`src/rtl/tff_count_ctrl_pkg.sv`:
```
// ---------------------------------------------------------------------------
// tff_count_ctrl_pkg
// Shared definitions for the T flip-flop counter controller.
//   state_t       : controller state encoding (IDLE, RUN, PAUSE)
//   DEFAULT_WIDTH : default number of T flip-flop cells in the counter bank
// ---------------------------------------------------------------------------
package tff_count_ctrl_pkg;

  typedef enum logic [1:0] {
    IDLE  = 2'd0,
    RUN   = 2'd1,
    PAUSE = 2'd2
  } state_t;

  localparam int DEFAULT_WIDTH = 8;

endpackage

```
`src/rtl/tff_cell.sv`:
```
// ---------------------------------------------------------------------------
// tff_cell
// Single T flip-flop storage cell with an asynchronous active-low clear.
//   clk   : rising-edge clock
//   rst_n : asynchronous active-low clear (q -> 0)
//   T     : toggle enable, q inverts on the next rising edge when 1
//   q     : stored bit
// ---------------------------------------------------------------------------
module tff_cell (
  input  logic clk,
  input  logic rst_n,
  input  logic T,
  output logic q
);

  always_ff @(posedge clk or negedge rst_n) begin
    if (!rst_n) begin
      q <= 1'b0;
    end else if (T) begin
      q <= ~q;
    end
  end

endmodule

```
`src/rtl/tff_count_ctrl.sv`:
```
// ---------------------------------------------------------------------------
// tff_count_ctrl
// Start/stop controlled modulo-M up/down counter whose value lives only in a
// bank of WIDTH T flip-flop cells. The controller works out the desired next
// count and drives each cell with T = count XOR next.
//   clk      : clock, all state changes on the rising edge
//   rst_n    : asynchronous active-low reset
//   start    : begin counting (IDLE) or resume (PAUSE)
//   stop     : pause (RUN) or abort (PAUSE); wins over start
//   up       : direction, latched on start in IDLE (1 = up)
//   one_shot : latched on start in IDLE (1 = finish after one terminal count)
//   mod_val  : modulus, latched on start in IDLE (0 means 2**WIDTH)
//   count    : q outputs of the T flip-flop bank
//   busy     : state is not IDLE
//   wrap     : registered pulse on each continuous-mode wrap-around
//   done     : registered pulse when a one-shot run completes
// ---------------------------------------------------------------------------
module tff_count_ctrl
  import tff_count_ctrl_pkg::*;
#(
  parameter int WIDTH = DEFAULT_WIDTH
) (
  input  logic             clk,
  input  logic             rst_n,
  input  logic             start,
  input  logic             stop,
  input  logic             up,
  input  logic             one_shot,
  input  logic [WIDTH-1:0] mod_val,
  output logic [WIDTH-1:0] count,
  output logic             busy,
  output logic             wrap,
  output logic             done
);

  state_t           r_state;
  logic             r_up;
  logic             r_one_shot;
  logic [WIDTH-1:0] r_mod;
  logic             r_wrap;
  logic             r_done;

  state_t           w_state_next;
  logic [WIDTH-1:0] w_next;
  logic [WIDTH-1:0] w_t;
  logic             w_wrap_d;
  logic             w_done_d;
  logic             w_latch;
  logic [WIDTH-1:0] w_init;
  logic [WIDTH-1:0] w_term;
  logic             w_at_term;
  logic             w_go;

  // Modulus minus one also covers mod 0: it wraps to all-ones, i.e. 2**WIDTH-1.
  assign w_init    = r_up ? '0 : (r_mod - WIDTH'(1));
  assign w_term    = r_up ? (r_mod - WIDTH'(1)) : '0;
  assign w_at_term = (count == w_term);
  assign w_go      = start && !stop;

  // State register, configuration latch and registered pulses.
  always_ff @(posedge clk or negedge rst_n) begin
    if (!rst_n) begin
      r_state    <= IDLE;
      r_up       <= 1'b0;
      r_one_shot <= 1'b0;
      r_mod      <= '0;
      r_wrap     <= 1'b0;
      r_done     <= 1'b0;
    end else begin
      r_state <= w_state_next;
      r_wrap  <= w_wrap_d;
      r_done  <= w_done_d;
      if (w_latch) begin
        r_up       <= up;
        r_one_shot <= one_shot;
        r_mod      <= mod_val;
      end
    end
  end

  // Next-state logic; stop always beats start and beats terminal-count actions.
  always_comb begin
    w_state_next = r_state;
    unique case (r_state)
      IDLE: begin
        if (w_go) w_state_next = RUN;
      end
      RUN: begin
        if (stop) begin
          w_state_next = PAUSE;
        end else if (w_at_term && r_one_shot) begin
          w_state_next = IDLE;
        end
      end
      PAUSE: begin
        if (stop) begin
          w_state_next = IDLE;
        end else if (start) begin
          w_state_next = RUN;
        end
      end
      default: w_state_next = IDLE;
    endcase
  end

  // Output logic: next count value, configuration latch and pulse requests.
  // The load in IDLE uses the live inputs because they are latched on the same edge.
  always_comb begin
    w_next   = count;
    w_wrap_d = 1'b0;
    w_done_d = 1'b0;
    w_latch  = 1'b0;
    unique case (r_state)
      IDLE: begin
        if (w_go) begin
          w_latch = 1'b1;
          w_next  = up ? '0 : (mod_val - WIDTH'(1));
        end
      end
      RUN: begin
        if (stop) begin
          w_next = count;
        end else if (w_at_term) begin
          if (r_one_shot) begin
            w_done_d = 1'b1;
          end else begin
            w_next   = w_init;
            w_wrap_d = 1'b1;
          end
        end else begin
          w_next = r_up ? (count + WIDTH'(1)) : (count - WIDTH'(1));
        end
      end
      PAUSE: begin
        if (stop) w_next = '0;
      end
      default: w_next = '0;
    endcase
  end

  // Each cell toggles exactly where the current and next values differ.
  assign w_t = count ^ w_next;

  for (genvar i = 0; i < WIDTH; i++) begin : g_cells
    tff_cell u_cell (
      .clk   (clk),
      .rst_n (rst_n),
      .T     (w_t[i]),
      .q     (count[i])
    );
  end

  assign busy = (r_state != IDLE);
  assign wrap = r_wrap;
  assign done = r_done;

endmodule

```
`config.mk`:
```
export PLATFORM = asap7
export DESIGN_NAME = tff_count_ctrl
export DESIGN_NICKNAME = d
export VERILOG_FILES = /design/src/rtl/tff_count_ctrl_pkg.sv /design/src/rtl/tff_cell.sv /design/src/rtl/tff_count_ctrl.sv
export SDC_FILE = /design/constraint.sdc
export NUM_CORES = 1
export LEC_CHECK = 0
export ABC_AREA = 1
export BUFFER_PORTS_ARGS = -buffer_cell BUFx2_ASAP7_75t_R
export CORE_ASPECT_RATIO = 0.7
export CORE_MARGIN = 3
export CORE_UTILIZATION = 45
export CORNER = TC
export CTS_CLUSTER_SIZE = 28
export DETAILED_ROUTE_END_ITERATION = 12
export PLACE_DENSITY = 0.75
export SLEW_MARGIN = 20
export SYNTH_ARGS = -nofsm -noshare
export SYNTH_HDL_FRONTEND = slang
export SYNTH_SLANG_ARGS = --single-unit
```
`constraint.sdc`:
```
# times in ps, capacitances in fF
create_clock -name clk -period 380 [get_ports clk]
set_input_delay 19 -clock clk [delete_from_list [all_inputs] [get_ports clk]]
set_output_delay 19 -clock clk [all_outputs]
set_load 0.5 [all_outputs]
```
# After elaboration in Yosys (flattened, before gate mapping)
# Cells that the tools add are included.
dict set report op_classes {
  add_sub_neg 4
  n_reduce_logical 6
  bitwise_logic 9
  n_eq_ne 6
  n_mux 26
}
# op n
set op_table {}
lappend op_table {{$mux W8} 9}
lappend op_table {{$pmux W8 S3} 1}
lappend op_table {{$sub A8 B1 Y8 const B} 3}
lappend op_table {{$mux W1} 10}
lappend op_table {{$mux W2} 5}
lappend op_table {{$add A8 B1 Y8 const B} 1}
lappend op_table {{$eq A8 B8 Y1} 1}
lappend op_table {{$not A1 Y1} 8}
lappend op_table {{$xor A8 B8 Y8} 1}
lappend op_table {{$ne A3 B3 Y1 const B} 2}
lappend op_table {{$pmux W2 S3} 1}
lappend op_table {{$reduce_and A3 Y1} 1}
lappend op_table {{$eq A2 B1 Y1 const B} 1}
lappend op_table {{$eq A2 B2 Y1 const B} 1}
lappend op_table {{$logic_and A1 B1 Y1} 2}
lappend op_table {{$logic_not A2 Y1} 1}
lappend op_table {{$ne A2 B2 Y1 const B} 1}
lappend op_table {{$reduce_bool A2 Y1} 1}
lappend op_table {{$logic_not A1 Y1} 1}
dict set report totals {
  register_bits 22
  out_inout_bits 11
}

# Logic depth before layout (Yosys ltp)
# Gate-level depths: netlist of the first run.
dict set report depth {
  depth_word 7
  mapped_depth 11
  ltp_nobuf 10
}

# Hierarchy
# A second synthesis of the first run with hierarchy kept.
dict set report unflattened {
  cells_unflattened 307
  area_unflattened_um2 37.689
}
# mod area_each_um2 n_inst seq_area_each_um2 cells_each
set by_module_without_submodules {}
lappend by_module_without_submodules {tff_count_ctrl 32.557 1 5.307 275}
lappend by_module_without_submodules {tff_cell 0.642 8 0.379 4}

# Least setup slack after synthesis of the first run
# No wires, ideal clock.
dict set report synth_path {
  path_kind {register to register}
  startpoint {register g_cells[1].u_cell.q}
  endpoint {register g_cells[7].u_cell.q}
  slack_ps 48.0
  arrival_ps 309.3
  path_stages_with_launch 11
  required_time_ps 357.3
  setup_ps 22.7
  n_path_buf 0
  cell_sequence {DFFASRHQNx1 -> INVx1 -> FAx1 -> INVx1 -> FAx1 -> NOR2x1 -> AO21x1 -> AO21x1 -> XOR2x2 -> AND2x2 -> OAI21x1}
}
dict set report synth_between {
  elab_chain_len 6
  elab_cells_between_ends 8
}
# item line_no
set synth_lines {}
lappend synth_lines {{from (decl)} tff_cell.sv:13} ;# output logic q
lappend synth_lines {{from (signal assigned)} tff_cell.sv:20} ;# q <= ~q;
lappend synth_lines {{$sub A8 B1 Y8 or $add A8 B1 Y8 (tied branches)} tff_count_ctrl.sv:131} ;# w_next = r_up ? (count + WIDTH'(1)) : (count - WIDTH'(1));
lappend synth_lines {{$mux W8} tff_count_ctrl.sv:131}
lappend synth_lines {{$mux W8 *} tff_count_ctrl.sv:123} ;# end else if (w_at_term) begin
lappend synth_lines {{$mux W8 *} tff_count_ctrl.sv:121} ;# if (stop) begin
lappend synth_lines {{$pmux W8 S3 *} tff_count_ctrl.sv:113} ;# unique case (r_state)
lappend synth_lines {{$xor A8 B8 Y8 *} tff_count_ctrl.sv:142} ;# assign w_t = count ^ w_next;
lappend synth_lines {{to (signal assigned)} tff_cell.sv:20}
lappend synth_lines {{to (decl)} tff_cell.sv:13}
# Mark *: on every way between the ends. The rest lies on a longest branch, timed or not.
# A chain may end at the register's enable or synchronous reset.

# Final worst setup path of the first run
dict set report layout_path {
  startpoint {register r_mod[1]}
  endpoint {register g_cells[7].u_cell.q}
}
dict set report layout_between {
  elab_chain_len 7
  elab_cells_between_ends 9
}
# item line_no
set layout_lines {}
lappend layout_lines {{from (decl)} tff_count_ctrl.sv:39} ;# logic [WIDTH-1:0] r_mod;
lappend layout_lines {{from (signal assigned)} tff_count_ctrl.sv:76} ;# r_mod <= mod_val;
lappend layout_lines {{$sub A8 B1 Y8 *} {tff_count_ctrl.sv:55, tff_count_ctrl.sv:56}}
lappend layout_lines {{$mux W8, on equally long branches} {tff_count_ctrl.sv:56, tff_count_ctrl.sv:55}}
lappend layout_lines {{$eq A8 B8 Y1 or $mux W8 (tied branches)} {tff_count_ctrl.sv:57, tff_count_ctrl.sv:124}}
lappend layout_lines {{$mux W8 *} tff_count_ctrl.sv:123}
lappend layout_lines {{$mux W8 *} tff_count_ctrl.sv:121}
lappend layout_lines {{$pmux W8 S3 *} tff_count_ctrl.sv:113}
lappend layout_lines {{$xor A8 B8 Y8 *} tff_count_ctrl.sv:142}
# Marked as above.

==> impl_metrics.json, run 1 <==
{
  "status": "finished, final reports clean",
  "path_clk_slew_ps": 39,
  "start_util_pct": 47.7,
  "nNetsFinal": 325,
  "cp_data_arrival_time_ps": 390,
  "crit_required_ps": 412,
  "fin_crit_sh_pct": 94.4,
  "worstReg2RegStart": "r_mod[1]",
  "drive_gt1_share_pct": 35.8,
  "synth_area_leaders": "DFFASRHQNx1, OAI21x1, NOR2x1",
  "synth_top_area_share_pct": 25.7,
  "ios": 25,
  "path_delay_family": "simple AND/OR/NAND/NOR gates",
  "cpMostUsedCell": "OAI21x1",
  "worst_slack_ps": 21.3,
  "holdBufCountCts": 15,
  "maxCapViolCount": 0,
  "grt.total_usage_pct": 3.85,
  "start_kind": "register",
  "hold_ws_ps": 2.09,
  "synthCells": 258,
  "core_area_um2": 68.2,
  "grt_overflow": 0,
  "pwr_density_cell_nw_per_um2": 18800,
  "path_buf_inv": 0,
  "syn_area_per_cell_um2": 0.126,
  "cts_buffers": 3,
  "dieHeight_um": 13.1,
  "fill_cells": 387,
  "htree_levels": 1,
  "path_class": "register to register",
  "worstSetupEndpointType": "register",
  "synthArstFlopShare_pct": 100,
  "crit_path_max_incr_delay_ps": 101,
  "cts_tree": "built",
  "layout_commonest_cell": "BUFx2",
  "vias": 2284,
  "worstMarginPinSlew_ps": 135,
  "ys_types": 35,
  "synth_largest_area_cell": "DFFASRHQNx1",
  "r2r_slack_ps": 21,
  "grt_pass1_vias": 2170,
  "synth_area_um2": 32.5,
  "preCtsSetupSlack_ps": 22.3,
  "ys_warn_count": 1,
  "dieWidth_um": 16.2,
  "hold_path_class": "input pin to register",
  "synth-seq-area-share_pct": 25.7,
  "grt_pass1_wl_mm": 1.06,
  "path_max_fanout": 16,
  "syn_to_final_growth_pct": 12.3,
  "ant_nets": 0,
  "ctsRootBufferMaster": "BUFx2",
  "die_area_um2": 212,
  "cts_resized": 0,
  "ys_ff_latch": 22,
  "avgViaCountPerCell": 6.40,
  "place_hpwl_um": 558,
  "cts_setup_buffers": 0,
  "setup_violations": 0,
  "drcViolationCount": 0,
  "hp-start": "mod_val[6]",
  "clk_latency_ps": 49,
  "portBuffers": 24,
  "clock_sinks": 22,
  "wl_per_cell_um": 1.84,
  "dr.pass1.iters": 4,
  "ir_drop_mv": 5.95,
  "diodes": 0,
  "grt_max_degree": 23,
  "crit_slowest_cell": "DFFASRHQNx1",
  "ys.flop_type": "DFFASRHQNx1",
  "rsz0062_at_grt": "no",
  "layout_common_cells": "BUFx2, INVx1, OAI21x1, DFFASRHQNx1, TIEHIx1",
  "p_leak_uw": 0.0250,
  "fin_util_pct": 53.5,
  "clock_path_buffers": 2,
  "finalHoldViolCount": 0,
  "max_freq_ghz": 2.79,
  "rows": 25,
  "startpoint": "r_mod[1]",
  "setup_tns_ps": 0,
  "path_cells": "NAND3x1 -> AOI21x1 -> XOR2x2 -> NOR3x1 -> NAND3x2 -> OAI21x1 -> OAI21x1",
  "globalplace.congestion": 0.528,
  "timing.final.crit_period_ps": 359,
  "drv_slew": 0,
  "fin_skew_ps": 4.15,
  "drt-initial-drc-count": 33,
  "drt_wl_total_um": 657,
  "slew_headroom_pct": 57.8
}
## Yosys cell counts (all sizes together) (5+ instances only)
library cell,count
AND2,19
XOR2,11
NAND2,19
OR3,5
OA21,12
NOR2,27
AO22,5
BUF,20
OAI21,30
AO21,15
AOI21,12
INV,33
NAND3,6
DFFASRHQN,22
## logic make-up after synthesis
| kind of cell | count (synthesis) | synth area share, % |
|---|---|---|
| fa+ha+maj | 2 | 1.26 |
| simple gates | 87 | 28.5 |
| flops | 22 | 25.7 |
| compound gates | 78 | 26.4 |
| buf+inv | 53 | 10.5 |
| other cells | 1 | 0.135 |
| xor+xnor | 15 | 7.45 |
## flip-flops by register name (all words and copies together) (netlist names)
| name | count |
|---|---|
| done | 1 |
| r_up | 1 |
| r_one_shot | 1 |
| g_cells.u_cell.q | 8 |
| wrap | 1 |
| r_mod | 8 |
| r_state | 2 |
## worst paths after layout
| check | endpoint | depth (start not counted) |
|---|---|---|
| setup / recovery | g_cells[7].u_cell.q | 7 |
| hold / removal | r_mod[6] | 3 |
| setup reg to reg | g_cells[7].u_cell.q | 7 |
| hold reg to reg | g_cells[0].u_cell.q | 2 |
| max in group asynchronous | r_mod[0] | 3 |
| min in group asynchronous | g_cells[7].u_cell.q | 3 |
## per-layer routing
layer | up-vias | wire length [µm] | track usage (%)
M2 | 1263 | 266 | 9.05
M6 | 0 | 0 | 0
M4 | 16 | 72 | 1.68
M1 | 902 | - | -
M5 | 0 | 18 | 0.656
M3 | 103 | 299 | 7.21
M7 | - | 0 | 0
## tightest hold or removal path, stage by stage
cell and delay, ps:
BUFx2 15, BUFx2 19, AO21x1 20
## per-stage QoR
stage | cell area [µm²] | total power [µW] | cells
after floorplan | 33.4 | 622 | 279
after CTS | 36.5 | 688 | 357
after global placement | 35.2 | 649 | 339
after detailed placement | 35.2 | 656 | 339
final | 36.5 | 684 | 357
after global routing | 36.5 | 715 | 357
## power by group
part / switching, µW / internal [µW]
sequential: 55.5 / 99.7
clock: 21.6 / 8.30
combinational: 267 / 232
## area by class of cell
class	instances	area (µm²)	area share (%)
multi-input cells	182	20.7	56.7
clock buffers	3	0.219	0.599
well taps	50	1.46	4.00
tie cells	22	0.962	2.64
flip-flops and latches	22	8.34	22.9
inverters	33	1.46	4.00
repair buffers	45	3.37	9.23
(Power assumes the default switching activity.)
==> run 2: changes to the inputs <==
Clock period 380 ps to 440 ps, I/O delays scaled along.
==> run 2 against run 1 <==
  * Via count fell by 2.0%
  * Sequential cell count did not move
  * Critical path type unchanged
  * Total power fell by 15%
  * Setup slack improved by 53 ps
  * Clock power fell by 15%
  * Highest routed layer unchanged
  * Worst hold slack improved by 1.2 ps
  * Largest cell class unchanged
  * Sequential power fell by 12%
==> impl_metrics.json, run 2 (same netlist as run 1, synthesis figures left out) <==
{
  "status": "finished, final reports clean",
  "pwr-share-comb_pct": 72.2,
  "worstReg2RegStart": "r_up",
  "path_clk_slew_ps": 39,
  "layout_common_cells": "BUFx2, INVx1, OAI21x1, DFFASRHQNx1, TIEHIx1",
  "clock_path_buffers": 2,
  "cts_resized": 0,
  "worstMarginPinSlew_ps": 139,
  "clockPowerShare_pct": 4.4,
  "wl_m3_um": 288,
  "drive_gt1_share_pct": 34.6,
  "path_max_fanout": 16,
  "syn_to_final_growth_pct": 10.8,
  "htree_levels": 1,
  "route.m4.wl_um": 66,
  "place_area_um2": 34.8,
  "seqPwrFrac_pct": 23.5,
  "grt_pass1_vias": 2114,
  "ctsRootBufferMaster": "BUFx2",
  "vias": 2238,
  "maxCapViolCount": 0,
  "ant_nets": 0,
  "p_sw_share_pct": 50.7,
  "worstSetupEndpointType": "register",
  "ff_latch_area_um2": 8.34,
  "reg.largest.list": "g_cells.u_cell.q: 8 flops, r_mod: 8 flops, r_state: 2 flops",
  "dieHeight_um": 13.1,
  "dr.pass1.iters": 4,
  "fin_crit_sh_pct": 83.2,
  "fin_skew_ps": 4.64,
  "cp_data_arrival_time_ps": 398,
  "grt_overflow": 0,
  "design_area_um2": 36.0,
  "slew_headroom_pct": 56.6,
  "drv_slew": 0,
  "drt_wl_total_um": 645,
  "rows": 25,
  "dieWidth_um": 16.2,
  "grt_pass1_wl_mm": 1.04,
  "crit_required_ps": 472,
  "wl_m2_um": 271,
  "grt.total_usage_pct": 3.75,
  "wl_per_cell_um": 1.84,
  "p_leak_uw": 0.0244,
  "finalHoldViolCount": 0,
  "clock_sinks": 22,
  "cell_internal_pwr_uw": 288,
  "setup_tns_ps": 0,
  "start_util_pct": 47.7,
  "cts_tree": "built",
  "portBuffers": 24,
  "pwr_density_cell_nw_per_um2": 16200,
  "hp-start": "stop",
  "place_hpwl_um": 541,
  "clk_latency_ps": 49,
  "core_area_um2": 68.2,
  "drcViolationCount": 0,
  "setup_violations": 0,
  "rsz0062_at_grt": "no",
  "grt_max_degree": 23,
  "ir_drop_mv": 5.31,
  "timing.final.crit_period_ps": 366,
  "startpoint": "r_up",
  "drt-initial-drc-count": 55,
  "nNetsFinal": 319,
  "hold_path_class": "input pin to register",
  "globalplace.congestion": 0.537,
  "start_kind": "register",
  "avgViaCountPerCell": 6.38,
  "layout_commonest_cell": "BUFx2",
  "ios": 25,
  "diodes": 0,
  "crit_path_max_incr_delay_ps": 90,
  "path_cells": "BUFx3 -> XOR2x2 -> INVx1 -> AOI21x1 -> AOI21x1 -> NAND2x1 -> NOR2x2 -> NAND3x2 -> OAI21x1 -> OAI21x1",
  "path_class": "register to register",
  "multi_input_area_um2": 20.7,
  "die_area_um2": 212,
  "fill_cells": 396,
  "max_freq_ghz": 2.73,
  "cts_buffers": 3,
  "crit_slowest_cell": "DFFASRHQNx1",
  "p_switching_uw": 296
}
[run 2: worst max-delay path: cells and delay by family, from the launching register on]
family	cells	cell delay (ps)
XOR/XNOR	1	44
AND/OR/NAND/NOR	3	90
flip-flops	1	90
AO/OA/AOI/OAI	4	64
buffers and inverters	2	55
[run 2: what timing repair did]
item                       in CTS  in global routing
hold endpoints to repair       32                  0
hold buffers                   13                  0
setup buffers                   0                  0
setup endpoints to repair       0                  0
[run 2: area by class of cell]
| type | count | area share [%] |
|---|---|---|
| tap | 50 | 4.05 |
| tie | 22 | 2.67 |
| timing repair buffer | 39 | 7.98 |
| multi-input combinational | 182 | 57.5 |
| inverter | 33 | 4.05 |
| clock buffer | 3 | 0.608 |
| sequential | 22 | 23.2 |
[run 2: path summary, 6_finish.rpt]
path | slack (ps) | to | depth (start not counted)
max in group asynchronous | 404 | r_up | 3
min in group asynchronous | 10 | g_cells[5].u_cell.q | 3
max reg2reg | 74 | g_cells[7].u_cell.q | 10
min reg2reg | 78 | g_cells[2].u_cell.q | 2
max | 74 | g_cells[7].u_cell.q | 10
min | 3 | r_state[0] | 3
[run 2: power by group through the flow]
| stage | logic [µW] | clock network [µW] | registers, µW |
|---|---|---|---|
| floorplan | 424 | 0 | 114 |
| global placement | 415 | 0 | 138 |
| detailed placement | 421 | 0 | 139 |
| CTS | 423 | 26.4 | 137 |
| global route | 442 | 27.8 | 140 |
| finish | 421 | 25.5 | 137 |
[run 2: per-stage QoR]
step           hold WS [ps]  instances  utilization (%)  total power (µW)  setup slack [ps]
2_1_floorplan         0.837        279                -               537               108
3_3_place_gp           41.3        335             51.1               553              81.0
3_5_place_dp           41.2        335             51.1               560              75.5
4_1_cts                2.03        351             52.8               587              75.6
5_1_grt                2.03        351             52.8               610              60.0
6_report               3.29        351             52.8               584              74.1
[run 2: metal layers]
| layer | up-vias | global-route usage [%] | part of all wire, % |
|---|---|---|---|
| M1 | 890 | - | - |
| M2 | 1244 | 8.97 | 42 |
| M3 | 88 | 6.89 | 45 |
| M4 | 16 | 1.66 | 10 |
| M5 | 0 | 0.618 | 2.9 |
| M6 | 0 | 0 | 0 |
| M7 | - | 0 | 0 |
==> run 3: changes to the inputs <==
Settings changed: ABC_AREA 1 to 0, PLACE_DENSITY 0.75 to 0.78.
Clock period 440 ps to 330 ps, I/O delays scaled along.
==> run 3 against run 2 <==
  * The run now ends with negative setup slack unresolved
  * Cell count up 5.1%
  * Sequential cell count unchanged
  * Combinational power grew 12%
  * Critical path type unchanged
  * Largest power group unchanged
==> impl_metrics.json, run 3 <==
{
  "timing.rr.end": "g_cells[3].u_cell.q",
  "path_class": "register to register",
  "clock_path_buffers": 2,
  "clock_sinks": 22,
  "hp-start": "mod_val[5]",
  "ctsRootBufferMaster": "BUFx2",
  "avgViaCountPerCell": 6.63,
  "core_area_um2": 68.2,
  "drcViolationCount": 0,
  "crit_slowest_cell": "DFFASRHQNx1",
  "grt_pass1_vias": 2237,
  "cp_data_arrival_time_ps": 389,
  "slew_headroom_pct": 66.9,
  "ys.flop_type": "DFFASRHQNx1",
  "status": "finished, violations left",
  "fin_skew_ps": 5.22,
  "synthArstFlopShare_pct": 100,
  "htree_levels": 1,
  "dieWidth_um": 16.1,
  "syn_to_final_growth_pct": 23.3,
  "start_util_pct": 47.5,
  "dp_cells": 339,
  "min_to": "r_mod[5]",
  "rows": 25,
  "globalplace.congestion": 0.527,
  "grt_pass1_wl_mm": 1.14,
  "seqPwrFrac_pct": 19.2,
  "pwr_density_cell_nw_per_um2": 16000,
  "worstHoldPathCells": 3,
  "hold_path_class": "input pin to register",
  "maxCapViolCount": 0,
  "ys_types": 41,
  "layout_common_cells": "BUFx2, BUFx3, AO21x1, DFFASRHQNx1, TIEHIx1",
  "crit_path_max_incr_delay_ps": 79,
  "synth_top_area_share_pct": 25.7,
  "synth_area_leaders": "DFFASRHQNx1, AO21x1, OA31x2",
  "wl_m3_um": 326,
  "diodes": 0,
  "pwr-share-comb_pct": 73.7,
  "path_clk_slew_ps": 42,
  "p_switching_uw": 286,
  "vias": 2445,
  "place_hpwl_um": 540,
  "preCtsSetupSlack_ps": -12.9,
  "path_delay_family": "compound AO/OA/AOI/OAI gates",
  "route.m4.wl_um": 85,
  "ir_drop_mv": 6.41,
  "nNetsFinal": 336,
  "dieHeight_um": 13.1,
  "finalHoldViolCount": 0,
  "failed_checks": "negative setup slack",
  "die_area_um2": 211,
  "maxUsedRoutingLayer": "M5",
  "worstSetupEndpointType": "register",
  "p_leak_uw": 0.0301,
  "grt_overflow": 0,
  "synthCells": 239,
  "wl_per_cell_um": 1.92,
  "drive_gt1_share_pct": 46.4,
  "cts_tree": "built",
  "drt_wl_total_um": 707,
  "rsz0062_at_grt": "yes",
  "syn_area_per_cell_um2": 0.136,
  "final_cells": 369,
  "power.total_uw": 640,
  "synth_common_cells": "AO21x1, DFFASRHQNx1, BUFx2, INVx1, NOR2x1",
  "wl_m2_um": 282,
  "setup_violations": 11,
  "worstReg2RegStart": "r_mod[0]",
  "ant_nets": 0,
  "grt.total_usage_pct": 4.08,
  "crit_required_ps": 380,
  "max_freq_ghz": 2.95,
  "synth-seq-area-share_pct": 25.7,
  "synth_area_um2": 32.4,
  "r2r_slack_ps": -10,
  "fin_crit_sh_pct": 103,
  "ys_warn_count": 1,
  "ys_ff_latch": 22,
  "worstMarginPinSlew_ps": 106,
  "synth_largest_area_cell": "DFFASRHQNx1",
  "startpoint": "r_mod[0]",
  "grt_max_degree": 23,
  "clk_latency_ps": 51,
  "drt-initial-drc-count": 53,
  "reg.largest.list": "g_cells.u_cell.q: 8 flops, r_mod: 8 flops, r_state: 2 flops",
  "ios": 25,
  "clockPowerShare_pct": 7.1,
  "path_buf_inv": 2,
  "p_sw_share_pct": 44.7,
  "cell_internal_pwr_uw": 354,
  "synth.most_common_cell": "AO21x1",
  "worst_slack_ps": -9.56,
  "layout_commonest_cell": "BUFx2",
  "timing.final.crit_period_ps": 340,
  "start_kind": "register",
  "r2r_cells": 9,
  "cts_buffers": 3,
  "drv_slew": 0,
  "path_cells": "BUFx3 -> NAND2x2 -> XNOR2x2 -> OR3x1 -> AO32x1 -> OR2x6 -> BUFx4f -> OA31x2 -> AO21x2",
  "portBuffers": 24,
  "path_max_fanout": 4,
  "dr.pass1.iters": 4
}
-- run 3: cell count changes after synthesis, sizes merged, moves of 6 or more --
| cell | before | now |
|---|---|---|
| AOI21 | 12 | 1 |
| AND3 | 3 | 12 |
| INV | 33 | 22 |
| AND2 | 19 | 3 |
| OAI22 | 0 | 6 |
| OR3 | 5 | 13 |
| NOR2 | 27 | 15 |
| OA31 | 0 | 8 |
| AO31 | 0 | 7 |
| AO21 | 15 | 26 |
| OA21 | 12 | 4 |
| NAND2 | 19 | 12 |
| BUF | 20 | 28 |
| OAI21 | 30 | 9 |
-- run 3: cells by family after synthesis --
logic type               share of synthesized area (%)
AO/OA/AOI/OAI                                     30.7
XOR/XNOR                                          8.01
adder cells (fa/ha/maj)                           1.26
buffers and inverters                             11.1
flip-flops                                        25.7
other                                            0.135
AND/OR/NAND/NOR                                   23.1
-- run 3: power by group through the flow --
stage	sequential [µW]	clock, µW	combinational (µW)
2_1_floorplan	113	0	384
3_3_place_gp	124	0	431
3_5_place_dp	125	0	435
4_1_cts	123	45.9	465
5_1_grt	125	48.4	491
6_report	123	45.5	472
-- run 3: area by class of cell --
| class | instances | area, µm² |
|---|---|---|
| clock buffers | 4 | 0.394 |
| fillers | 351 | 28.2 |
| inverters | 22 | 1.01 |
| multi-input cells | 168 | 21.0 |
| flip-flops and latches | 22 | 8.34 |
| well taps | 50 | 1.46 |
| tie cells | 22 | 0.962 |
| repair buffers | 81 | 6.82 |
-- run 3: worst min-delay path, cell delays in order --
cell	delay (ps)
BUFx2	15
BUFx2	21
AO21x1	22
-- run 3: metal layers --
layer,global-route usage [%],vias up
M1,-,958
M2,9.66,1338
M3,7.63,137
M4,1.99,12
M5,0.368,0
M6,0,0
M7,0,-
-- run 3: worst max-delay path by stage --
stage,endpoint,slack (ps),cells after the start
2_1_floorplan,g_cells[7].u_cell.q,-23,9
3_3_place_gp,g_cells[3].u_cell.q,-10,9
3_5_place_dp,g_cells[3].u_cell.q,-13,9
4_1_cts,r_state[0],-7,8
5_1_grt,r_state[0],-15,8
6_report,g_cells[3].u_cell.q,-10,9
-- run 3: timing repair --
item	CTS	global route
setup buffers	7	1
hold buffers	15	1
gates resized for setup	4	3
pin swaps	15	2
gates cloned	2	0
hold endpoints to repair	33	1
endpoints found under the setup margin	11	11
-- run 3: per-stage QoR --
step	utilization, %	cell area (µm²)	hold WS, ps	TNS (ps)
2_1_floorplan	-	33.4	-4.66	-50.7
3_3_place_gp	54.4	37.1	34.7	-61.9
3_5_place_dp	54.4	37.1	35.4	-90.4
4_1_cts	58.2	39.7	0.000742	-35.2
5_1_grt	58.6	40.0	0.153	-148
6_report	58.6	40.0	1.27	-72.7
